$ cat src/rtl/tetris_board_renderer.sv
// tetris_board_renderer: walks the playfield RAM one cell at a time and paints
// every pixel of the board into the VGA framebuffer adapter, one pixel per clock.
//
// state   | meaning
// --------+-----------------------------------------------------------
// S_IDLE  | waiting for start; outputs hold, write low
// S_FETCH | cell_addr presented to the synchronous playfield RAM
// S_WAIT  | RAM data captured; first pixel of the cell prepared
// S_DRAW  | one pixel written per cycle, px fastest, then py
module tetris_board_renderer #(
  parameter int         COLS       = 10,
  parameter int         ROWS       = 20,
  parameter int         CELL       = 16,
  parameter int         X0         = 240,
  parameter int         Y0         = 80,
  parameter logic [8:0] GRID_COLOR = 9'o111
) (
  input  logic       CLOCK_50,
  input  logic       resetn,
  input  logic       start,
  output logic [7:0] cell_addr,
  input  logic [2:0] cell_data,
  output logic [9:0] x,
  output logic [8:0] y,
  output logic [8:0] color,
  output logic       write,
  output logic       busy,
  output logic       done
);

  localparam int            PW        = (CELL > 1) ? $clog2(CELL) : 1;
  localparam logic [PW-1:0] PMAX      = PW'(CELL - 1);
  localparam logic [7:0]    COL_LAST  = 8'(COLS - 1);
  localparam logic [7:0]    ADDR_LAST = 8'(COLS * ROWS - 1);

  typedef enum logic [1:0] {S_IDLE, S_FETCH, S_WAIT, S_DRAW} state_t;

  state_t        state_q;
  logic [7:0]    row_q, col_q;
  logic [PW-1:0] px_q, py_q;
  logic [2:0]    cell_q;
  logic [7:0]    cell_addr_q;
  logic [9:0]    x_q;
  logic [8:0]    y_q;
  logic [8:0]    color_q;
  logic          write_q, busy_q, done_q;

  logic [PW-1:0] px_d, py_d;
  logic          last_px, last_pix, last_col, last_cell;

  function automatic logic [8:0] palette(input logic [2:0] idx);
    case (idx)
      3'd0:    return 9'o000;
      3'd1:    return 9'o077;
      3'd2:    return 9'o770;
      3'd3:    return 9'o507;
      3'd4:    return 9'o070;
      3'd5:    return 9'o700;
      3'd6:    return 9'o007;
      default: return 9'o740;
    endcase
  endfunction

  // Empty cells show only the top/left grid lines so adjacent cells share one line.
  function automatic logic [8:0] pixel_color(input logic [2:0] idx,
                                             input logic [PW-1:0] px,
                                             input logic [PW-1:0] py);
    logic [8:0] pal;
    pal = palette(idx);
    if (idx == 3'd0)
      return (px == '0 || py == '0) ? GRID_COLOR : 9'o000;
    if (px == '0 || py == '0 || px == PMAX || py == PMAX)
      return {1'b0, pal[8:7], 1'b0, pal[5:4], 1'b0, pal[2:1]};
    return pal;
  endfunction

  function automatic logic [9:0] pixel_x(input logic [7:0] col, input logic [PW-1:0] px);
    return 10'(X0) + 10'(col) * 10'(CELL) + 10'(px);
  endfunction

  function automatic logic [8:0] pixel_y(input logic [7:0] row, input logic [PW-1:0] py);
    return 9'(Y0) + 9'(row) * 9'(CELL) + 9'(py);
  endfunction

  // Scan position decode and next pixel within the current cell.
  always_comb begin
    last_px   = (px_q == PMAX);
    last_pix  = last_px && (py_q == PMAX);
    last_col  = (col_q == COL_LAST);
    last_cell = (cell_addr_q == ADDR_LAST);
    px_d      = last_px ? '0 : px_q + 1'b1;
    py_d      = last_px ? py_q + 1'b1 : py_q;
  end

  // Sequencer with registered pixel, address and status outputs.
  always_ff @(posedge CLOCK_50) begin
    if (!resetn) begin
      state_q     <= S_IDLE;
      row_q       <= '0;
      col_q       <= '0;
      px_q        <= '0;
      py_q        <= '0;
      cell_q      <= '0;
      cell_addr_q <= '0;
      x_q         <= '0;
      y_q         <= '0;
      color_q     <= '0;
      write_q     <= 1'b0;
      busy_q      <= 1'b0;
      done_q      <= 1'b0;
    end else begin
      done_q <= 1'b0;
      case (state_q)
        S_IDLE: begin
          if (start) begin
            state_q     <= S_FETCH;
            row_q       <= '0;
            col_q       <= '0;
            cell_addr_q <= '0;
            busy_q      <= 1'b1;
          end
        end
        S_FETCH: state_q <= S_WAIT;
        S_WAIT: begin
          // Pixel (0,0) is built straight from the RAM output so DRAW writes from its first cycle.
          cell_q  <= cell_data;
          px_q    <= '0;
          py_q    <= '0;
          x_q     <= pixel_x(col_q, '0);
          y_q     <= pixel_y(row_q, '0);
          color_q <= pixel_color(cell_data, '0, '0);
          write_q <= 1'b1;
          state_q <= S_DRAW;
        end
        S_DRAW: begin
          if (last_pix) begin
            write_q <= 1'b0;
            if (last_cell) begin
              state_q <= S_IDLE;
              busy_q  <= 1'b0;
              done_q  <= 1'b1;
            end else begin
              state_q     <= S_FETCH;
              cell_addr_q <= cell_addr_q + 8'd1;
              if (last_col) begin
                col_q <= '0;
                row_q <= row_q + 8'd1;
              end else begin
                col_q <= col_q + 8'd1;
              end
            end
          end else begin
            px_q    <= px_d;
            py_q    <= py_d;
            x_q     <= pixel_x(col_q, px_d);
            y_q     <= pixel_y(row_q, py_d);
            color_q <= pixel_color(cell_q, px_d, py_d);
          end
        end
        default: state_q <= S_IDLE;
      endcase
    end
  end

  assign cell_addr = cell_addr_q;
  assign x         = x_q;
  assign y         = y_q;
  assign color     = color_q;
  assign write     = write_q;
  assign busy      = busy_q;
  assign done      = done_q;

endmodule
$ cat config.mk
export PLATFORM = ihp-sg13g2
export DESIGN_NAME = tetris_board_renderer
export DESIGN_NICKNAME = d
export VERILOG_FILES = /design/src/rtl/tetris_board_renderer.sv
export SDC_FILE = /design/constraint.sdc
export NUM_CORES = 1
export LEC_CHECK = 0
export ABC_CLOCK_PERIOD_IN_PS = 2480
export BUFFER_PORTS_ARGS = -buffer_cell sg13g2_buf_2
export CAP_MARGIN = 20
export CELL_PAD_IN_SITES_DETAIL_PLACEMENT = 2
export CELL_PAD_IN_SITES_GLOBAL_PLACEMENT = 2
export CORE_UTILIZATION = 41
export DETAILED_ROUTE_END_ITERATION = 6
export PLACE_DENSITY = 0.85
export SYNTH_ARGS = -nofsm -noshare
export SYNTH_HDL_FRONTEND = slang
export SYNTH_SLANG_ARGS = --single-unit
export TNS_END_PERCENT = 1
$ cat constraint.sdc
create_clock -name CLOCK_50 -period 2.48 [get_ports CLOCK_50]
set_input_delay 0.248 -clock CLOCK_50 [delete_from_list [all_inputs] [get_ports CLOCK_50]]
set_output_delay 0.248 -clock CLOCK_50 [all_outputs]
set_load 0.03 [all_outputs]
==> results of run 1 <==
==> flip-flops by register name, indices dropped and copies added, names as in the netlist <==
| register | flops |
|---|---|
| busy | 1 |
| color | 9 |
| px_q | 3 |
| row_q | 5 |
| done | 1 |
| py_q | 3 |
| x | 7 |
| y | 6 |
| col_q | 8 |
| write | 1 |
| state_q | 2 |
| cell_q | 3 |
| cell_addr | 8 |
==> through the flow <==
stage | hold slack (ps) | util
finish | 140 | 0.521
global route | 128 | 0.521
CTS | 122 | 0.521
detailed placement | 291 | 0.489
global placement | 279 | 0.489
floorplan | 275 | -
==> path summary, 6_finish.rpt <==
kind | endpoint | slack (ps)
setup / recovery | col_q[2]$_SDFFE_PN0P_ | 760
hold / removal | cell_q[1]$_SDFFE_PN0P_ | 140
setup reg to reg | col_q[2]$_SDFFE_PN0P_ | 760
hold reg to reg | color[7]$_SDFFE_PN0P_ | 290
==> critical path, cell delays in order (launching register included) <==
cell and delay, ps:
dfrbpq_1 210, buf_1 140, nand4_1 200, nor3_1 270, a21oi_2 170, buf_1 170, buf_1 190, or3_1 180
a21oi_1 70
==> cells by family (layout without fill, tap and decap cells) <==
kind of cell	count (synthesis)	count (layout)	share of synthesized area
other	1	57	0.00126
DFF	57	57	0.486
xor gates and xnor gates	11	11	0.0278
AOI/OAI and AO/OA	87	87	0.145
and+or+nand+nor	181	181	0.282
muxes	4	4	0.0126
buffers and inverters	34	106	0.0457
==> per-layer routing <==
| layer | vias to the layer above | GRT usage |
|---|---|---|
| Metal2 | 1420 | 0.213 |
| Metal1 | 1550 | - |
| Metal5 | - | 0 |
| Metal3 | 25 | 0.123 |
| Metal4 | 0 | 0.00213 |
==> area by class of cell <==
| class | instances | share of cell area |
|---|---|---|
| sequential | 57 | 0.400 |
| clock inverter | 7 | 0.00546 |
| inverter | 12 | 0.00936 |
| tie | 57 | 0.0593 |
| clock buffer | 17 | 0.0562 |
| timing repair buffer | 70 | 0.0842 |
| multi-input combinational | 283 | 0.385 |
==> synthesized netlist by cell type <==
cell type,instances,area [µm²]
a22oi_1,5,54.2
mux2_1,4,72.6
or4_1,1,14.5
and4_2,1,16.3
nand2b_1,5,45.4
o21ai_1,30,272
a21o_1,4,50.8
nor2_1,38,276
and3_1,4,50.8
inv_1,12,65.3
buf_2,9,81.6
buf_4,3,43.5
nor3_1,18,163
a21oi_1,44,399
nand4_1,14,152
nand3b_1,8,102
nand2_1,39,283
or2_1,3,27.2
nor4_1,2,21.8
xor2_1,6,87.1
dfrbpq_1,57,2790
a21oi_2,1,14.5
and4_1,3,43.5
tiehi,1,7.26
or3_1,5,63.5
and2_1,11,99.8
xnor2_1,5,72.6
buf_1,10,72.6
nor2b_1,10,90.7
nand3_1,19,172
a221oi_1,3,43.5
==> where the power goes <==
| part | total (mW) | internal (mW) | switching (mW) |
|---|---|---|---|
| logic | 0.164 | 0.0483 | 0.115 |
| clock network | 0.789 | 0.494 | 0.296 |
| registers | 1.29 | 1.28 | 0.0116 |
| total | 2.24 | 1.82 | 0.423 |
==> summary.txt, run 1 <==
Clock network
  – Cts repair resizes: 0
  – Root buf cell: buf_4
  – CTS Buf Count: 17
  – Postcts setup bufs: 0
  – CTS Buffer Depth: 2
  – Skew-Pair Late Insertion Delay: roughly 330 ps
  – Clock H-tree levels: 4
  – CTS tree: built
  – Sink Count: 57
  – Post-CTS Hold Buffers: 0
  – Clock Pin Slew Worst Setup and Hold Paths: 30 ps

Worst setup path
  – Critical Path End Type: flop
  – CP startpoint kind: flop
  – R2R cell count: 8
  – Setup CP Type: flop to flop
  – Worst-path fanout max: 8
  – Critical Path Start: px_q[0]$_SDFFE_PN0P_
  – Critical Path RT: roughly 2700 ps
  – Reg2reg start: px_q[0]$_SDFFE_PN0P_
  – Worst Path Arrival: 1930 ps

Global route
  – Total track usage: 0.0818
  – Total gr overflow: 0
  – Initial antenna violation count: 0
  – Maximum number of pins on one net before global-route repair: 17
  – Vias in the first global route: approximately 3300
  – First-pass GRT wire length: roughly 22000 µm

Power
  – P_leak: roughly 410 nW
  – Power Total: between 2 and 2.5 mW
  – Worst vdd ir: 4.77 mV
  – Power per Cell Area: 321 mW/mm²

Drt
  – First-pass DRT Iterations: 4
  – Via count: roughly 3000
  – Metal3 routed WL: around 5800 µm
  – Per-cell routed wire length: 26.9 µm
  – Routed WL: approximately 14000 µm
  – Top Metal Used: Metal4
  – DRT antenna net count: 0
  – Wire length on Metal4: 155 µm
  – Via density: approximately 6.0
  – Drt drc: 0
  – Metal2 WL: 7550 µm
  – Drt initial violations: approximately 160

Placement
  – Post-Place Setup Slack: ~830 ps
  – Cell total after placement: approximately 480
  – DP HPWL: 9890 µm
  – GPL Wtd Cong: about 0.48
  – Number of port buffers: 44
  – Post-DP Area: 0.00655 mm²

Cells and area
  – Ant. Diodes: 0
  – Area occupied by multi-input gates: around 0.0027 mm²
  – # fillers: between 800 and 900
  – Area Overhead vs Synth: 21.3%
  – Share of cells above drive strength 1: 0.125
  – Most frequent cells in the layout: dfrbpq_1, tiehi, a21oi_1, buf_2, nand2_1
  – Fin area: around 0.0070 mm²
  – Nets: roughly 500
  – FF+latch area: between 0.002 and 0.003 mm²
  – Post-route insts no fill: 503

Hold path
  – Hold crit path type: primary input to flop
  – Worst Hold Launch: cell_data[1]
  – Hold-critical path depth: 3

STA
  – Normalized max-slew margin: 0.814
  – Setup violations, final: 0
  – RSZ-0062 raised after global routing: no
  – Pins over their fanout limit: 1
  – Final period demand of the worst path: 1720 ps
  – Slew Viols, Final: 0
  – Setup ws final: around 760 ps
  – Worst-Margin Slew: about 470 ps
  – Final setup TNS: 0 ps
  – Max frequency: ~580 MHz
  – Fin crit share: 0.695
  – Fin. Hold Viols: 0
  – Clock Skew: between 2 and 3 ps

Floorplanning
  – DIE AREA: between 0.02 and 0.025 mm²
  – Ports: 45
  – Die height: 153 µm
  – Well tap count: 0
  – DIE WIDTH: about 150 µm
  – Core area: 0.0134 mm²
  – Starting Density: 0.430
  – Cell row count: 30

Logic synthesis
  – Mapped cell area: about 0.0058 mm²
  – Synthesized area per cell: 15.3 µm²
  – Synth unique cells: 31
  – Sequential area share after synthesis: 0.486
  – Yosys warns: 1
  – Yosys reg bits: 57
  – Syn Inst Count: ~380

Job
  – Max-cap viol count: 0

Outcome
  – Failing checks: max-fanout violations
  – Status: finished, violations left
Power figures use the tool's default switching activity.
==> run 2, diff against run 1 <==
Settings changed: ABC_CLOCK_PERIOD_IN_PS 2480 to 1650, CORE_UTILIZATION 41 to 38, PLACE_DENSITY 0.85 to 0.79.
Clock period 2.48 ns to 1.65 ns, I/O delays scaled along.
==> summary.txt, run 2 (synthesis gave the netlist of run 1 again) <==
STA
  – Fin. Hold Viols: 0
  – Final setup TNS: 0 ps
  – Setup violations, final: 0
  – WHS: approximately 31 ps
  – RSZ-0062 raised after global routing: no
  – Slew Viols, Final: 0
  – Fin crit share: 0.916
  – Worst-Margin Slew: 501 ps
  – Final period demand of the worst path: about 1500 ps
  – Normalized max-slew margin: 0.800
  – Clock Skew: between 3 and 4 ps
  – Pins over their fanout limit: 1
  – Max frequency: about 660 MHz

Clock network
  – Clock Pin Slew Worst Setup and Hold Paths: 30 ps
  – Sink Count: 57
  – Root buf cell: buf_4
  – Skew-Pair Late Insertion Delay: 330 ps
  – Postcts setup bufs: 0
  – CTS tree: built
  – Clock H-tree levels: 4
  – CTS Buffer Depth: 2
  – Post-CTS Hold Buffers: 0
  – CTS Buf Count: 17
  – Cts repair resizes: 0

Job
  – Max-cap viol count: 0

Drt
  – First-pass DRT Iterations: 4
  – Drt drc: 0
  – Per-cell routed wire length: about 27 µm
  – Via count: 2962
  – Via density: 5.85
  – Routed WL: roughly 14000 µm
  – DRT antenna net count: 0
  – Drt initial violations: between 150 and 200

Floorplanning
  – Starting Density: 0.388
  – DIE WIDTH: ~160 µm
  – Cell row count: 32
  – Core area: between 0.01 and 0.015 mm²
  – Well tap count: 0
  – DIE AREA: between 0.02 and 0.025 mm²
  – Die height: ~160 µm
  – Ports: 45

Power
  – Power per Cell Area: a little under 500 mW/mm²
  – Worst vdd ir: approximately 10 mV
  – Switching Fraction: 0.187
  – Pint: around 2.7 mW
  – Comb pwr share: 0.074
  – Clk pwr share: 0.350
  – Sw Pwr: 0.630 mW
  – P_leak: roughly 500 nW
  – Portion of total power attributed to sequential cells: 0.576

Global route
  – First-pass GRT wire length: roughly 22000 µm
  – Maximum number of pins on one net before global-route repair: 17
  – Vias in the first global route: 3267
  – Total gr overflow: 0
  – Initial antenna violation count: 0
  – Total track usage: 0.0792

Cells and area
  – Nets: around 510
  – Area Overhead vs Synth: 21.8%
  – Most frequent cells in the layout: dfrbpq_1, tiehi, buf_2
  – Ant. Diodes: 0
  – Share of cells above drive strength 1: 0.132
  – Max reg flops: 9
  – # fillers: 1008

Outcome
  – Status: finished, violations left
  – Failing checks: max-fanout violations

Worst setup path
  – Critical Path RT: between 1500 and 2000 ps
  – Worst-path fanout max: 8
  – CP startpoint kind: flop
  – Worst Path Arrival: about 1700 ps
  – Critical Path End Type: flop
  – Setup CP Type: flop to flop

Hold path
  – Hold crit path type: primary input to flop

Placement
  – GPL Wtd Cong: 0.474
  – DP HPWL: 10400 µm
  – Number of port buffers: 44
-- run 2: changes by cell type in the layout (fill, tap and decap cells not counted), sizes merged --
cell,change
buf,+3
-- run 2: power by group through the flow --
stage                     Combinational [mW]  Sequential (mW)  Clock (mW)
after floorplan                        0.134             1.98           0
after global placement                 0.241             1.96           0
after detailed placement               0.246             1.96           0
after CTS                              0.248             1.94        1.21
after global routing                   0.280             1.94        1.28
final                                  0.249             1.94        1.18
-- run 2: metal layers --
| metal | wire (µm) | share of wire | up-vias | global-route usage |
|---|---|---|---|---|
| Metal5 | 0 | 0 | - | 0 |
| Metal4 | 175 | 0.013 | 0 | 0 |
| Metal3 | 5670 | 0.42 | 35 | 0.115 |
| Metal2 | 7740 | 0.57 | 1373 | 0.212 |
| Metal1 | - | - | 1554 | - |
-- run 2: through the flow --
stage | cell area [µm²] | total power [mW] | utilization | worst slack (ps) | instances
finish | 7010 | 3.37 | 0.473 | 139 | 506
CTS | 7010 | 3.40 | 0.473 | 135 | 506
global placement | 6580 | 2.20 | 0.444 | 268 | 482
global route | 7010 | 3.50 | 0.473 | 11.7 | 506
floorplan | 6160 | 2.12 | - | 343 | 431
detailed placement | 6580 | 2.21 | 0.444 | 154 | 482
-- run 2: final timing paths --
path	depth (start not counted)	slack (ps)	from	end
hold / removal	3	30	resetn	color[4]$_SDFFE_PN0P_
setup / recovery	6	140	px_q[1]$_SDFFE_PN0P_	col_q[6]$_SDFFE_PN0P_
hold reg to reg	2	290	y[6]$_SDFFE_PN0P_	y[6]$_SDFFE_PN0P_
setup reg to reg	6	140	px_q[1]$_SDFFE_PN0P_	col_q[6]$_SDFFE_PN0P_
-- run 2: final cells by class --
class | instances | area [µm²] | share of cell area
Sequential cell | 57 | 2790 | 0.398
Inverter | 12 | 65.3 | 0.00932
Clock buffer | 17 | 392 | 0.0559
Timing Repair Buffer | 73 | 617 | 0.0880
Multi-Input combinational cell | 283 | 2690 | 0.384
Tie cell | 57 | 414 | 0.0590
Clock inverter | 7 | 38.1 | 0.00544
-- run 2: critical path, cell delays in order (launching register included) --
cell and delay, ps:
dfrbpq_1 250, and4_2 240, nand3_1 200, buf_1 180
nor2_1 230, nand3b_1 150, a21oi_1 120
==> run 3, diff against run 2 <==
==> constraint.sdc (replaced) <==
create_clock -name CLOCK_50 -period 1.65 [get_ports CLOCK_50]
set_input_delay 0.0825 -clock CLOCK_50 [delete_from_list [all_inputs] [get_ports CLOCK_50]]
set_output_delay 0.0825 -clock CLOCK_50 [all_outputs]
set_load 0.03 [all_outputs]
==> summary.txt, run 3 (synthesis gave the netlist of run 1 again) <==
Cells and area
  – Ant. Diodes: 0
  – Area Overhead vs Synth: 23.0%
  – Max reg flops: 9
  – Nets: 511
  – FF+latch area: 0.00279 mm²
  – Area occupied by multi-input gates: ~0.0027 mm²
  – # fillers: 994
  – Most frequent cells in the layout: dfrbpq_1, tiehi, buf_2
  – Share of cells above drive strength 1: 0.131

Worst setup path
  – CP startpoint kind: flop
  – Critical Path Sink: cell_addr[2]$_SDFFE_PN0P_
  – Delay-heaviest family, CP: simple AND/OR/NAND/NOR gates
  – Setup CP Type: flop to flop
  – Worst Path Arrival: around 1700 ps
  – R2R cell count: 6
  – Reg2Reg Capture Point: cell_addr[2]$_SDFFE_PN0P_
  – Flop2flop setup slack: ~170 ps
  – WP buf/inv: 1
  – Reg2reg start: py_q[1]$_SDFFE_PN0P_
  – Critical Path Start: py_q[1]$_SDFFE_PN0P_
  – Crit-path slowest cell: nor3_1
  – Crit-path cells: nand4_1 > nor3_1 > a21oi_2 > buf_2 > or3_1 > a21oi_1
  – Critical Path End Type: flop
  – Critical Path RT: 1860 ps
  – Slowest stage delay, CP: roughly 270 ps
  – Worst path depth: 6
  – Worst-path fanout max: 8

Drt
  – Via density: ~6
  – Drt drc: 0
  – First-pass DRT Iterations: 4
  – Routed WL: 13500 µm
  – DRT antenna net count: 0
  – Via count: roughly 3000
  – Per-cell routed wire length: between 20 and 30 µm
  – Drt initial violations: approximately 180

Placement
  – GPL Wtd Cong: about 0.47
  – DP HPWL: 10200 µm
  – Number of port buffers: 44

STA
  – Setup violations, final: 0
  – Final setup TNS: 0 ps
  – WHS: approximately 32 ps
  – Clock Skew: 4.90 ps
  – Final period demand of the worst path: around 1500 ps
  – Max frequency: ~670 MHz
  – RSZ-0062 raised after global routing: no
  – Pins over their fanout limit: 1
  – Fin crit share: 0.899
  – Worst-Margin Slew: between 300 and 400 ps
  – Slew Viols, Final: 0
  – Normalized max-slew margin: 0.841
  – Fin. Hold Viols: 0

Global route
  – Total track usage: 0.0794
  – Maximum number of pins on one net before global-route repair: 17
  – Initial antenna violation count: 0
  – Total gr overflow: 0
  – Vias in the first global route: roughly 3400
  – First-pass GRT wire length: between 20000 and 25000 µm

Power
  – Worst vdd ir: ~10 mV
  – Clk pwr share: 0.350
  – Pint: 2.74 mW
  – P_leak: between 400 and 500 nW
  – Sw Pwr: roughly 0.63 mW
  – Switching Fraction: 0.187
  – Power per Cell Area: around 480 mW/mm²
  – Portion of total power attributed to sequential cells: 0.575
  – Comb pwr share: 0.075

Floorplanning
  – Core area: approximately 0.015 mm²
  – Starting Density: 0.388
  – Cell row count: 32
  – Die height: 158 µm
  – Well tap count: 0
  – DIE WIDTH: roughly 160 µm
  – DIE AREA: approximately 0.025 mm²
  – Ports: between 40 and 50

Hold path
  – Hold crit path type: primary input to flop

Clock network
  – CTS tree: built
  – Clock H-tree levels: 4
  – CTS Buffer Depth: 2
  – Root buf cell: buf_4
  – Postcts setup bufs: 0
  – Skew-Pair Late Insertion Delay: approximately 330 ps
  – Clock Pin Slew Worst Setup and Hold Paths: around 30 ps
  – Sink Count: between 50 and 60
  – CTS Buf Count: 17

Outcome
  – Status: finished, violations left
  – Failing checks: max-fanout violations

Job
  – Max-cap viol count: 0
[run 3: cell types whose count changed in the layout (fill, tap and decap cells not counted), sizes merged]
cell,previous run,this run
dlygate4sd3,0,4
[run 3: stage by stage]
step                      cell area (µm²)   util  total power [mW]  cells  worst slack [ps]
final                                7080  0.478              3.38    510               167
after global routing                 7080  0.478              3.52    510              7.93
after CTS                            7070  0.477              3.41    510               121
after detailed placement             6570  0.444              2.21    482               143
after global placement               6570  0.444              2.20    482               188
after floorplan                      6160      -              2.12    431               343
[run 3: repair_timing]
item,CTS,global route
hold endpoints to repair,6,0
hold buffers,4,0
endpoints found under the setup margin,0,6
gates resized for setup,0,2
[run 3: layer usage]
layer	vias up	global-route usage	routed length, µm
Metal5	-	0	0
Metal4	0	0.00238	221
Metal3	41	0.118	5630
Metal2	1357	0.207	7650
Metal1	1573	-	-
[run 3: cell type report]
class                           count  share of cell area
Clock buffer                       17              0.0554
Clock inverter                      7             0.00538
Inverter                           12             0.00923
Multi-Input combinational cell    283               0.381
Sequential cell                    57               0.395
Tie cell                           57              0.0585
Timing Repair Buffer               77              0.0959
[run 3: power by group through the flow]
stage	Clock, mW	Combinational, mW	Sequential (mW)
2_1_floorplan	0	0.134	1.98
3_3_place_gp	0	0.241	1.96
3_5_place_dp	0	0.246	1.96
4_1_cts	1.21	0.255	1.94
5_1_grt	1.29	0.287	1.94
6_report	1.18	0.254	1.94
[run 3: worst reg2reg max path, stage delays in order, from the launching register on]
cell and delay [ps]:
dfrbpq_1 250, nand4_1 230, nor3_1 270, a21oi_2 230
buf_2 180, or3_1 150, a21oi_1 70
[run 3: worst min path at each step]
stage | slack, ps | startpoint | depth (start not counted) | endpoint
finish | 30 | start | 4 | state_q[0]$_SDFFE_PN0P_
global route | 30 | start | 4 | state_q[0]$_SDFFE_PN0P_
CTS | 30 | start | 4 | state_q[0]$_SDFFE_PN0P_
detailed placement | 290 | y[4]$_SDFFE_PN0P_ | 2 | y[4]$_SDFFE_PN0P_
global placement | 280 | y[7]$_SDFFE_PN0P_ | 2 | y[7]$_SDFFE_PN0P_
floorplan | 190 | cell_data[0] | 2 | cell_q[0]$_SDFFE_PN0P_
